===== src/rtl/booth_seq_multiplier.sv =====
`default_nettype none
// ============================================================================
// Module   : booth_seq_multiplier
// Brief    : Iterative radix-4 Booth multiplier, one digit per clock, full
//            2*WIDTH-bit product, signed/unsigned per operation.
//            Optional macro BOOTH_EARLY_EXIT_EN ends CALC once all remaining
//            digits are zero.
// Revision : 1.0 - initial release
// ============================================================================
module booth_seq_multiplier #(
  parameter int WIDTH = 8
) (
  input  logic               clk,
  input  logic               rst,
  input  logic               in_valid,
  output logic               in_ready,
  input  logic [WIDTH-1:0]   x,
  input  logic [WIDTH-1:0]   y,
  input  logic               signed_mode,
  output logic               out_valid,
  input  logic               out_ready,
  output logic [2*WIDTH-1:0] product
);

  localparam int c_digits = WIDTH / 2 + 1;
  localparam int c_ext_w  = WIDTH + 2;
  localparam int c_acc_w  = 2 * WIDTH + 4;
  localparam int c_cnt_w  = $clog2(c_digits + 1);
  localparam logic [c_cnt_w-1:0] c_last    = c_cnt_w'(c_digits - 1);
  localparam logic [c_cnt_w-1:0] c_cnt_one = c_cnt_w'(1);

  typedef enum logic [1:0] {
    S_IDLE = 2'd0,
    S_CALC = 2'd1,
    S_DONE = 2'd2
  } state_t;

  state_t r_state, w_state_next;

  logic [c_ext_w-1:0]   r_x_ext;
  logic [c_ext_w:0]     r_y_sh;
  logic [c_acc_w-1:0]   r_acc;
  logic [c_cnt_w-1:0]   r_cnt;
  logic [2*WIDTH-1:0]   r_product;

  logic                 w_accept;
  logic                 w_calc_last;
  logic [c_ext_w-1:0]   w_x_ext_in;
  logic [c_ext_w-1:0]   w_y_ext_in;
  logic [c_ext_w:0]     w_y_next;
  logic [2:0]           w_bits;
  logic                 w_neg, w_one, w_two;
  logic [c_acc_w-1:0]   w_x_acc, w_mag, w_pp, w_pp_al, w_acc_next;

  // Two extra bits make unsigned operands look like positive signed ones
  assign w_x_ext_in = {{2{signed_mode & x[WIDTH-1]}}, x};
  assign w_y_ext_in = {{2{signed_mode & y[WIDTH-1]}}, y};

  assign w_y_next = {{2{r_y_sh[c_ext_w]}}, r_y_sh[c_ext_w:2]};
  assign w_bits   = r_y_sh[2:0];
  assign w_neg    = w_bits[2] & ~(w_bits[1] & w_bits[0]);
  assign w_one    = w_bits[1] ^ w_bits[0];
  assign w_two    = (w_bits[2] ^ w_bits[1]) & ~(w_bits[1] ^ w_bits[0]);
  assign w_x_acc  = {{(c_acc_w - c_ext_w){r_x_ext[c_ext_w-1]}}, r_x_ext};

  always_comb begin
    w_mag = '0;
    if (w_one)
      w_mag = w_x_acc;
    else if (w_two)
      w_mag = w_x_acc << 1;
    w_pp = w_neg ? -w_mag : w_mag;
  end

  assign w_pp_al    = w_pp << {r_cnt, 1'b0};
  assign w_acc_next = r_acc + w_pp_al;

`ifdef BOOTH_EARLY_EXIT_EN
  // Uniform remaining bits (overlap included) decode to all-zero digits
  assign w_calc_last = (r_cnt == c_last) || (&w_y_next) || ~(|w_y_next);
`else
  assign w_calc_last = (r_cnt == c_last);
`endif

  assign w_accept = in_valid && in_ready;

  always_ff @(posedge clk) begin
    if (rst)
      r_state <= S_IDLE;
    else
      r_state <= w_state_next;
  end

  always_comb begin
    w_state_next = r_state;
    in_ready     = 1'b0;
    out_valid    = 1'b0;
    unique case (r_state)
      S_IDLE: begin
        in_ready = 1'b1;
        if (in_valid)
          w_state_next = S_CALC;
      end
      S_CALC: begin
        if (w_calc_last)
          w_state_next = S_DONE;
      end
      S_DONE: begin
        out_valid = 1'b1;
        in_ready  = out_ready;
        if (out_ready)
          w_state_next = in_valid ? S_CALC : S_IDLE;
      end
      default: w_state_next = S_IDLE;
    endcase
  end

  always_ff @(posedge clk) begin
    if (rst) begin
      r_x_ext   <= '0;
      r_y_sh    <= '0;
      r_acc     <= '0;
      r_cnt     <= '0;
      r_product <= '0;
    end else if (w_accept) begin
      r_x_ext <= w_x_ext_in;
      r_y_sh  <= {w_y_ext_in, 1'b0};
      r_acc   <= '0;
      r_cnt   <= '0;
    end else if (r_state == S_CALC) begin
      r_acc  <= w_acc_next;
      r_y_sh <= w_y_next;
      r_cnt  <= r_cnt + c_cnt_one;
      if (w_calc_last)
        r_product <= w_acc_next[2*WIDTH-1:0];
    end
  end

  assign product = r_product;

endmodule
`default_nettype wire

===== config.mk =====
export PLATFORM = ihp-sg13g2
export DESIGN_NAME = booth_seq_multiplier
export DESIGN_NICKNAME = d
export VERILOG_FILES = /design/src/rtl/booth_seq_multiplier.sv
export SDC_FILE = /design/constraint.sdc
export NUM_CORES = 1
export LEC_CHECK = 0
export BUFFER_PORTS_ARGS = -buffer_cell sg13g2_buf_2
export CAP_MARGIN = 40
export CORE_AREA = 22 22 151 129
export CTS_BUF_LIST = sg13g2_buf_4
export DETAILED_ROUTE_END_ITERATION = 8
export DIE_AREA = 0 0 173 151
export PLACE_DENSITY = 0.83
export RECOVER_POWER = 100
export SKIP_LAST_GASP = 1
export SYNTH_ARGS = -nofsm -noshare
export SYNTH_HDL_FRONTEND = slang
export SYNTH_SLANG_ARGS = --single-unit

===== constraint.sdc =====
create_clock -name clk -period 6.1 [get_ports clk]
set_input_delay 1.83 -clock clk [delete_from_list [all_inputs] [get_ports clk]]
set_output_delay 1.83 -clock clk [all_outputs]
set_load 0.05 [all_outputs]

# After elaboration in Yosys (flattened, before gate mapping)
# Cells that the tools add are included.
[totals]
out_inout_bits = 18
inputBits = 21
reg_bits = 61
word_cells = 46
[op_classes]
shift = 1
addsub = 3
eq_ne = 6
n_mux = 12
n_bitwise = 10
n_reduce_logical = 6
[ops]
columns = ["cell", "n"]
rows = [
  ["$mux W20", 3],
  ["$add A20 B20 Y20", 1],
  ["$neg A20 Y20", 1],
  ["$shl A20 B4 Y20", 1],
  ["$mux W11", 1],
  ["$mux W10", 1],
  ["$mux W2", 3],
  ["$ne A2 B2 Y1 const B", 3],
  ["$pmux W2 S3", 1],
  ["$reduce_and A3 Y1", 2],
  ["$and A1 B1 Y1", 5],
  ["$add A3 B1 Y3 const B", 1],
  ["$eq A3 B3 Y1 const B", 1],
  ["$not A1 Y1", 3],
  ["$eq A2 B1 Y1 const B", 1],
  ["$eq A2 B2 Y1 const B", 1],
  ["$logic_not A2 Y1", 1],
  ["$mux W1", 2],
  ["$pmux W1 S2", 1],
  ["$reduce_bool A2 Y1", 1],
  ["$reduce_or A2 Y1", 1],
  ["$xor A1 B1 Y1", 2],
  ["$logic_and A1 B1 Y1", 1],
]

# Depth between registers and ports, before layout
# Gate-level depths: netlist (run 1).
[depth]
word_depth = 9
depth_mapped = 20

# Worst setup path before layout (run 1)
# Ideal clock, no wire load.
[synth_timing]
path_kind = "input to output"
from = "input out_ready"
to = "output in_ready"
slack_ps = 2040
path_stages = 2
n_path_buf = 0
t_arrival_ps = 2230
cell_sequence = "inv_1 a21oi_1"
[synth_via]
elab_chain_cells = 1
[synth_rtl]
columns = ["element", "line_no", "rtl"]
rows = [
  ["start: declaration", "21", "input logic out_ready,"],
  ["$pmux W1 S2", "98", "unique case (r_state)"],
  ["end: declaration", "16", "output logic in_ready,"],
]
# Every way passes these cells.

# Worst setup path after layout (run 1)
# Ends and elaborated chain as after synthesis.

==> results of run 1 <==
==> power by group <==
part	switching, W	internal, W
Clock	0.000101	0.000105
Combinational	0.0000847	0.0000464
Sequential	0.00000897	0.000518
==> final timing paths <==
kind | end | startpoint
worst min-delay path | product[5] | product[5]
worst max register to register | product[14] | r_y_sh[1]
worst max-delay path | in_ready | out_ready
worst min register to register | product[5] | product[5]
==> layer usage <==
metal,GRT usage (%),vias to the layer above,wire (um)
Metal4,0.05456,10,678
Metal2,23.80,2193,8849
Metal5,0,-,62
Metal1,-,2464,-
Metal3,15.08,161,8268
==> final cells by class <==
type / instances / share of cell area, %
Inverter: 19 / 1.129
Sequential cell: 57 / 29.95
Multi-Input combinational cell: 527 / 54.83
Clock inverter: 7 / 0.4087
Tie cell: 57 / 4.438
Clock buffer: 17 / 2.647
Timing Repair Buffer: 80 / 6.598
==> logic make-up after synthesis <==
logic type             synth area share [%]
AO/OA/AOI/OAI                         21.00
XOR/XNOR                              6.695
buffers and inverters                 6.459
flip-flops                            33.02
multiplexers                          1.953
other                               0.08583
AND/OR/NAND/NOR                       30.79
==> cell usage in the layout (no fill, tap or decap), drive strengths merged <==
master / n
or3: 2
or4: 2
tiehi: 57
mux4: 1
nor2: 78
nor4: 3
nand4: 11
a21oi: 67
dfrbpq: 57
nand2: 107
a21o: 23
and2: 22
xor2: 12
buf: 97
a221oi: 23
and3: 9
nand2b: 9
nand3b: 6
inv: 26
xnor2: 27
or2: 4
nor3: 18
o21ai: 32
mux2: 7
nor2b: 8
a22oi: 23
nand3: 33
==> per-stage QoR <==
step           util [%]  setup WS [ns]  hold WS (ns)  cells  area [um2]
2_1_floorplan         -          2.040        0.2732    708        8863
3_3_place_gp      66.63          2.072        0.2837    740        9072
3_5_place_dp      66.63          2.054        0.2874    740        9072
4_1_cts           68.72          2.054        0.2999    764        9357
5_1_grt           68.47          1.966        0.3191    764        9322
6_report          68.47          2.000        0.3052    764        9322
==> worst register-to-register path: cells and delay by family, from the launching register on <==
family          cells  stage delay (ns)
compound gates     10             1.90
flops               1             0.28
xor+xnor            3             0.64
simple gates        2             0.27
buf+inv             2             0.40
==> sequential cells by signal (all words and copies together) (netlist names) <==
register  cells
r_x_ext       9
r_state       2
r_cnt         3
r_acc        16
product      16
r_y_sh       11
==> synthesized netlist by cell type (11+ instances only) <==
cell / instances
a22oi_1: 23
dfrbpq_1: 57
a221oi_1: 23
xor2_1: 12
nand4_1: 11
a21o_1: 22
nor2_1: 75
xnor2_1: 27
nand2_1: 107
nor3_1: 18
nand3_1: 33
and2_1: 22
o21ai_1: 32
a21oi_1: 67
inv_1: 18
buf_1: 34
==> impl_metrics.ini, run 1 <==
[timing]
final-hold-violation-count = 0
fmax_mhz = 243.9
skew_ns = 0.01059
slew_violations = 0
finalSetupViolations = 0
fin_crit_sh_pct = 67.21
period_needed_ns = 4.100
worst_pin_slew_ns = 0.3862
fin_setup_tns_ns = 0
drv_fanout = 1
rsz0062_at_grt = false
maxSlewHeadroom_pct = 84.60

[cts]
cts_made_buffers = 17
cts_tree = done
clkLatencyLatePin_ns = 0.28
cts_setup_buffers = 0
cts_sinks = 57
clk_pin_slew_ns = 0.04
cts_max_level = 4
cts_root_buf = buf_4
cts_resized = 0
hold_buffers = 0
clockBufferDepth = 2

[synth]
synth_area_per_cell_um2 = 12.97
synth.top_cells.by_area = dfrbpq_1 33%, nand2_1 9.2%, a21oi_1 7.2%
synth_cell_types = 34
synthCells = 652
synth_area_um2 = 8457
ys.flop_type = dfrbpq_1
ys_seq_area_share_pct = 33.02
post-synth-top-area-cell = dfrbpq_1
yosys_warnings = 1
yosysTopAreaCellShare_pct = 33.02
synth_seq_cells = 57

[floorplan]
dieArea_um2 = 26120
tap_cells = 0
die-height_um = 151
io_pins = 39
dieWidth_um = 173
core-area_um2 = 13620
initial_core_util_pct = 62.11
rows = 28

[setup_path]
path_class = primary input to output port
critPathArrivalTime_ns = 2.27
crit_buf_inv = 3
path_cells = buf_2 > inv_1 > a21oi_1 > buf_1
cp-end-kind = output port
cpMaxStageDelayCell = buf_1
crit_fanout = 3
crit_cells = 4
critPathRequiredTime_ns = 4.27
critical-path-top-delay-family = buffers and inverters
ff2ff_setup_slack_ns = 2.48
crit_path_start_kind = primary input
r2r_cells = 17
slowest_delay_ns = 0.24

[power]
p_leak_nw = 303.3
irDropWorstVdd_v = 0.001875
power.total_w = 0.0008639
p_per_area_nw_per_um2 = 92.67

[global_routing]
grt_pass1_wl_um = 28910
grt_antenna_before_repair = 0
gr-usage-all-layers_pct = 9.418
first_global_vias = 4739
gr-total-overflow = 0
grt_max_degree = 17

[route]
wl_per_cell_um = 23.37
drt_iter0_drc = 323
route.detailed.drc = 0
antenna_left = 0
wl_um = 17860
viasPerCell = 6.319
vias = 4828
dr.pass1.iters = 4

[outcome]
violations = max-fanout violations
status = finished with violations

[placed_design]
place.gp.congestion = 0.5202
dp_hpwl_um = 14200
port-buffer-count = 38

[hold_path]
hold_depth = 2
min_path_type = flip-flop to flip-flop

[final_layout]
seqCellArea_um2 = 2792
layout-drive-gt1-share_pct = 5.366
nFillCells = 709
antenna_cells = 0
fin_nets = 780
multi_input_area_um2 = 5111
syn2layout_area_growth_pct = 10.23

[run]
drv_cap = 0
(Power assumes the default switching activity.)
==> inputs of run 2 (changes only) <==
Settings changed: CORE_AREA 22 22 151 129 to 22 22 153 130, DIE_AREA 0 0 173 151 to 0 0 175 152, PLACE_DENSITY 0.83 to 0.81.
Clock period 6.1 ns to 4.3 ns, I/O delays scaled along.
==> run 2 against run 1 <==
The run still ends with max-fanout violations unresolved. Combinational power grew 45%. Utilization shrank 0.94 points. Via count grew 3.8%. Worst hold slack gained 0.0019 ns. Non-clock buffer count increased by 1. Flip-flop and latch count unchanged. Sequential power is 42% higher. Register-to-register slack lost 1.7 ns. Critical path type is now flip-flop to flip-flop. Critical endpoint is now r_acc[15]. Largest cell class unchanged. Largest power group unchanged.
==> impl_metrics.ini, run 2 (synthesized netlist as in run 1, its figures left out) <==
[route]
route.detailed.drc = 0
vias = 5010
dr.pass1.iters = 4
wl_um = 18500
viasPerCell = 6.549
antenna_left = 0
drt_iter0_drc = 366
wl_per_cell_um = 24.18

[setup_path]
path_class = flip-flop to flip-flop
startpoint = r_y_sh[0]
worstReg2RegStart = r_y_sh[0]
crit_path_start_kind = flip-flop
cp-end-kind = flip-flop
critPathArrivalTime_ns = 3.65
crit_fanout = 8
critPathRequiredTime_ns = 4.41

[timing]
drv_fanout = 1
final-hold-violation-count = 0
rsz0062_at_grt = false
period_needed_ns = 3.543
fmax_mhz = 282.2
worst_pin_slew_ns = 0.3823
skew_ns = 0.01677
slew_violations = 0
fin_crit_sh_pct = 82.40
whs_ns = 0.3071
finalSetupViolations = 0
fin_setup_tns_ns = 0
maxSlewHeadroom_pct = 84.75

[power]
p_per_area_nw_per_um2 = 131.8
p_leak_nw = 318.6
intPower_w = 0.0009496
switching_share_pct = 22.78
pwr-share-comb_pct = 15.4
power.switching_w = 0.0002802
power.total_w = 0.001230
irDropWorstVdd_v = 0.001802
power_frac_seq_pct = 60.7
pwr-share-clk_pct = 23.8

[final_layout]
fin_util_pct = 67.53
nFillCells = 706
fin_nets = 781
syn2layout_area_growth_pct = 10.34
mostFrequentLayoutCell = nand2_1
layout-drive-gt1-share_pct = 5.490
antenna_cells = 0
final_cell_mix = 107 x nand2_1, 75 x nor2_1, 67 x a21oi_1

[cts]
cts_tree = done
cts_setup_buffers = 0
clockBufferDepth = 2
cts_root_buf = buf_4
hold_buffers = 0
cts_max_level = 4
cts_sinks = 57
clkLatencyLatePin_ns = 0.28
cts_made_buffers = 17
cts_resized = 0
clk_pin_slew_ns = 0.04

[global_routing]
grt_max_degree = 17
gr-total-overflow = 0
gr-usage-all-layers_pct = 9.440
grt_pass1_wl_um = 30030
grt_antenna_before_repair = 0
first_global_vias = 4967

[hold_path]
min_path_type = flip-flop to flip-flop
holdCritStartpoint = r_y_sh[3]

[floorplan]
dieWidth_um = 175
initial_core_util_pct = 61.20
rows = 28
die-height_um = 152
io_pins = 39
dieArea_um2 = 26600
tap_cells = 0
core-area_um2 = 13820

[outcome]
status = finished with violations
violations = max-fanout violations

[run]
drv_cap = 0

[placed_design]
dp_hpwl_um = 14840
place.gp.congestion = 0.5570
port-buffer-count = 38
-- run 2: changes by cell type in the layout (fill, tap and decap cells not counted) --
cell and delta:
buf_2 +1
-- run 2: metal layers --
layer | routed length, um | track usage, % | vias to the layer above
Metal4 | 1083 | 0.01691 | 6
Metal1 | - | - | 2470
Metal5 | 24 | 0 | -
Metal2 | 8444 | 21.98 | 2281
Metal3 | 8948 | 16.34 | 253
-- run 2: path summary, 6_finish.rpt --
| check | end | slack (ns) | cells past startpoint |
|---|---|---|---|
| max | r_acc[15] | 0.76 | 17 |
| max reg2reg | r_acc[15] | 0.76 | 17 |
| min reg2reg | r_y_sh[3] | 0.31 | 2 |
| min | r_y_sh[3] | 0.31 | 2 |
-- run 2: metrics by stage --
| stage | worst slack (ns) | cells | cell area (um2) |
|---|---|---|---|
| CTS | 0.8545 | 765 | 9364 |
| floorplan | 1.320 | 708 | 8863 |
| global route | 0.4299 | 765 | 9331 |
| finish | 0.7568 | 765 | 9331 |
| global placement | 1.098 | 741 | 9079 |
| detailed placement | 0.8888 | 741 | 9079 |
-- run 2: layout make-up --
type,count,area [um2],area share (%)
tie cells,57,413.7,4.433
flip-flops and latches,57,2792,29.92
multi-input cells,527,5111,54.77
clock buffers,17,246.8,2.644
clock inverters,7,38.10,0.4083
inverters,19,105.2,1.128
repair buffers,81,624.2,6.689
-- run 2: power by group through the flow --
stage | logic, W | clock network, W | registers, W
final | 0.000190 | 0.000293 | 0.000747
after global routing | 0.000208 | 0.000315 | 0.000748
after CTS | 0.000184 | 0.000295 | 0.000747
after detailed placement | 0.000183 | 0 | 0.000756
after global placement | 0.000178 | 0 | 0.000755
after floorplan | 0.000145 | 0 | 0.000748
-- run 2: critical path, cell delays in order (launching register included) --
cell and delay, ns:
dfrbpq_1 0.23, buf_1 0.20, buf_1 0.20, or2_1 0.18, a21oi_1 0.08, o21ai_1 0.21
nand3_1 0.20, a22oi_1 0.25, nand3_1 0.12, a221oi_1 0.19, a21o_2 0.17, a22oi_1 0.13
a221oi_1 0.35, o21ai_1 0.23, and3_1 0.15, a21oi_1 0.12, mux2_1 0.19, nor4_1 0.19
==> inputs of run 3 (changes only) <==
Settings changed: ABC_AREA from default to 1, CORE_AREA 22 22 153 130 to 22 22 146 124, DIE_AREA 0 0 175 152 to 0 0 168 146, PLACE_DENSITY 0.81 to 0.77.
Clock period 4.3 ns to 3 ns, I/O delays scaled along.
==> run 3 against run 2 <==
The run still ends with max-fanout violations unresolved. Final area fell by 18%. Combinational power grew 21%. Count of clock-buffer cells in the layout did not move. Utilization down 4.3 points. Critical path depth is 13 higher. Worst hold slack better by 0.0017 ns. Via count is 30% lower. Sequential share of layout area is 6.4 points higher. First-iteration DRC count is 52% lower. Clock power grew 39%. Largest cell class unchanged.
==> impl_metrics.ini, run 3 <==
[outcome]
status = finished with violations
violations = max-fanout violations

[placed_design]
dp_hpwl_um = 9855
place_inst = 589
port-buffer-count = 38
place.gp.congestion = 0.4803

[floorplan]
core-area_um2 = 12170
die-height_um = 146
io_pins = 39
dieWidth_um = 168
dieArea_um2 = 24530
initial_core_util_pct = 54.25
rows = 26
tap_cells = 0

[cts]
clk_pin_slew_ns = 0.04
cts_max_level = 4
clkLatencyLatePin_ns = 0.28
cts_root_buf = buf_4
cts_made_buffers = 17
cts_sinks = 57
hold_buffers = 0
cts_tree = done
clockBufferDepth = 2

[final_layout]
fin_util_pct = 63.22
nFillCells = 654
mostFrequentLayoutCell = nand2_1
fin_nets = 638
final_cell_mix = 67 x nand2_1, 62 x a21oi_1, 58 x buf_1
layout-drive-gt1-share_pct = 12.06
antenna_cells = 0
stdcell_count = 622
syn2layout_area_growth_pct = 16.54

[timing]
skew_ns = 0.006944
whs_ns = 0.3088
maxSlewHeadroom_pct = 88.28
slew_violations = 0
fin_setup_tns_ns = 0
fin_crit_sh_pct = 91.06
worst_pin_slew_ns = 0.2939
period_needed_ns = 2.732
fmax_mhz = 366.1
finalSetupViolations = 0
drv_fanout = 1
final-hold-violation-count = 0

[setup_path]
critPathRequiredTime_ns = 3.15
path_class = flip-flop to flip-flop
crit_fanout = 6
cpMaxStageDelayCell = dfrbpq_1
r2r_cells = 30
crit_top_cell = nand2_2
cp-end-kind = flip-flop
slowest_delay_ns = 0.21
crit_path_start_kind = flip-flop
critPathArrivalTime_ns = 2.89

[global_routing]
grt_pass1_wl_um = 20020
grt_antenna_before_repair = 0
gr-usage-all-layers_pct = 6.980
grt_max_degree = 17
gr-total-overflow = 0
first_global_vias = 3430

[synth]
synth_seq_cells = 57
yosysMostFrequentCell = nand2_1
yosysTopAreaCellShare_pct = 42.30
synth.top_cells.by_area = dfrbpq_1 42%, a21oi_1 8.5%, nand2_1 7.7%
ys.flop_type = dfrbpq_1
synth_area_per_cell_um2 = 13.56
synth_area_um2 = 6603
yosys_warnings = 1
post-synth-top-area-cell = dfrbpq_1
synth_cell_types = 29
synth_commonest_cells = 70 x nand2_1, 62 x a21oi_1, 57 x dfrbpq_1
synthCells = 487
ys_seq_area_share_pct = 42.30

[route]
vias = 3491
viasPerCell = 5.613
route.detailed.drc = 0
dr.pass1.iters = 6
wl_per_cell_um = 20.00
wl_um = 12440
antenna_left = 0
drt_iter0_drc = 174

[power]
irDropWorstVdd_v = 0.004944
p_leak_nw = 314.1
p_per_area_nw_per_um2 = 223.4

[run]
drv_cap = 0

[hold_path]
hold_depth = 2
min_path_type = flip-flop to flip-flop
## run 3: cell count changes in the layout (fill, tap and decap cells not counted), sizes merged, moves of 8 or more
| cell | change |
|---|---|
| nor2 | -40 |
| o21ai | +24 |
| nand4 | -9 |
| nand2 | -21 |
| a221oi | -22 |
| and2 | -20 |
| nor3 | -14 |
| xnor2 | -10 |
| inv | +32 |
| a21o | -20 |
| and3 | -8 |
## run 3: routing by layer
| metal | up-vias | wire (um) | GRT usage, % |
|---|---|---|---|
| Metal1 | 1868 | - | - |
| Metal2 | 1538 | 6405 | 17.02 |
| Metal3 | 85 | 5575 | 11.46 |
| Metal4 | 0 | 459 | 0.07377 |
| Metal5 | - | 0 | 0 |
## run 3: stage by stage
step / instance area (um2) / total power (W) / setup slack [ns]
2_1_floorplan: 7009 / 0.001259 / 0.6693
4_1_cts: 7639 / 0.001716 / 0.2315
3_3_place_gp: 7354 / 0.001305 / 0.4090
5_1_grt: 7695 / 0.001782 / -0.01164
3_5_place_dp: 7354 / 0.001313 / 0.2633
6_report: 7695 / 0.001719 / 0.2683
## run 3: worst max-delay path: cells and delay by family (launching register included)
family	cells	cell delay [ns]
and+or+nand+nor	25	1.78
xor gates and xnor gates	2	0.33
buffers and inverters	1	0.14
DFF	1	0.21
AOI/OAI and AO/OA	2	0.13
## run 3: where the power goes
| part | total, W | switching, W | internal (W) |
|---|---|---|---|
| logic | 0.000229 | 0.000149 | 0.0000794 |
| registers | 0.00108 | 0.0000166 | 0.00107 |
| clock network | 0.000406 | 0.000194 | 0.000212 |
| total | 0.00172 | 0.000360 | 0.00136 |
## run 3: repair_timing
item                       CTS  global route
setup buffers                0             9
setup endpoints to repair    0             6
gates resized for setup      0             6
## run 3: final timing paths
path                            slack [ns]       from         to
worst max-delay path                  0.27  r_y_sh[0]  r_acc[15]
worst min-delay path                  0.31  r_y_sh[5]  r_y_sh[5]
worst max register to register        0.27  r_y_sh[0]  r_acc[15]
worst min register to register        0.31  r_y_sh[5]  r_y_sh[5]
## run 3: kinds of logic (layout without fill, tap and decap cells)
kind of cell,Yosys count,in the layout,share of synthesized area (%)
buffers and inverters,76,155,7.943
AO/OA/AOI/OAI,144,144,20.90
XOR/XNOR,23,23,5.057
other,1,57,0.1099
AND/OR/NAND/NOR,186,186,23.69
flip-flops,57,57,42.30
## run 3: layout make-up
class	count	area, um2	share of cell area (%)
multi-input combinational	353	3293	42.80
sequential	57	2792	36.29
timing repair buffer	80	626.0	8.135
tie	57	413.7	5.376
inverter	51	284.9	3.702
clock buffer	17	246.8	3.207
clock inverter	7	38.10	0.4952
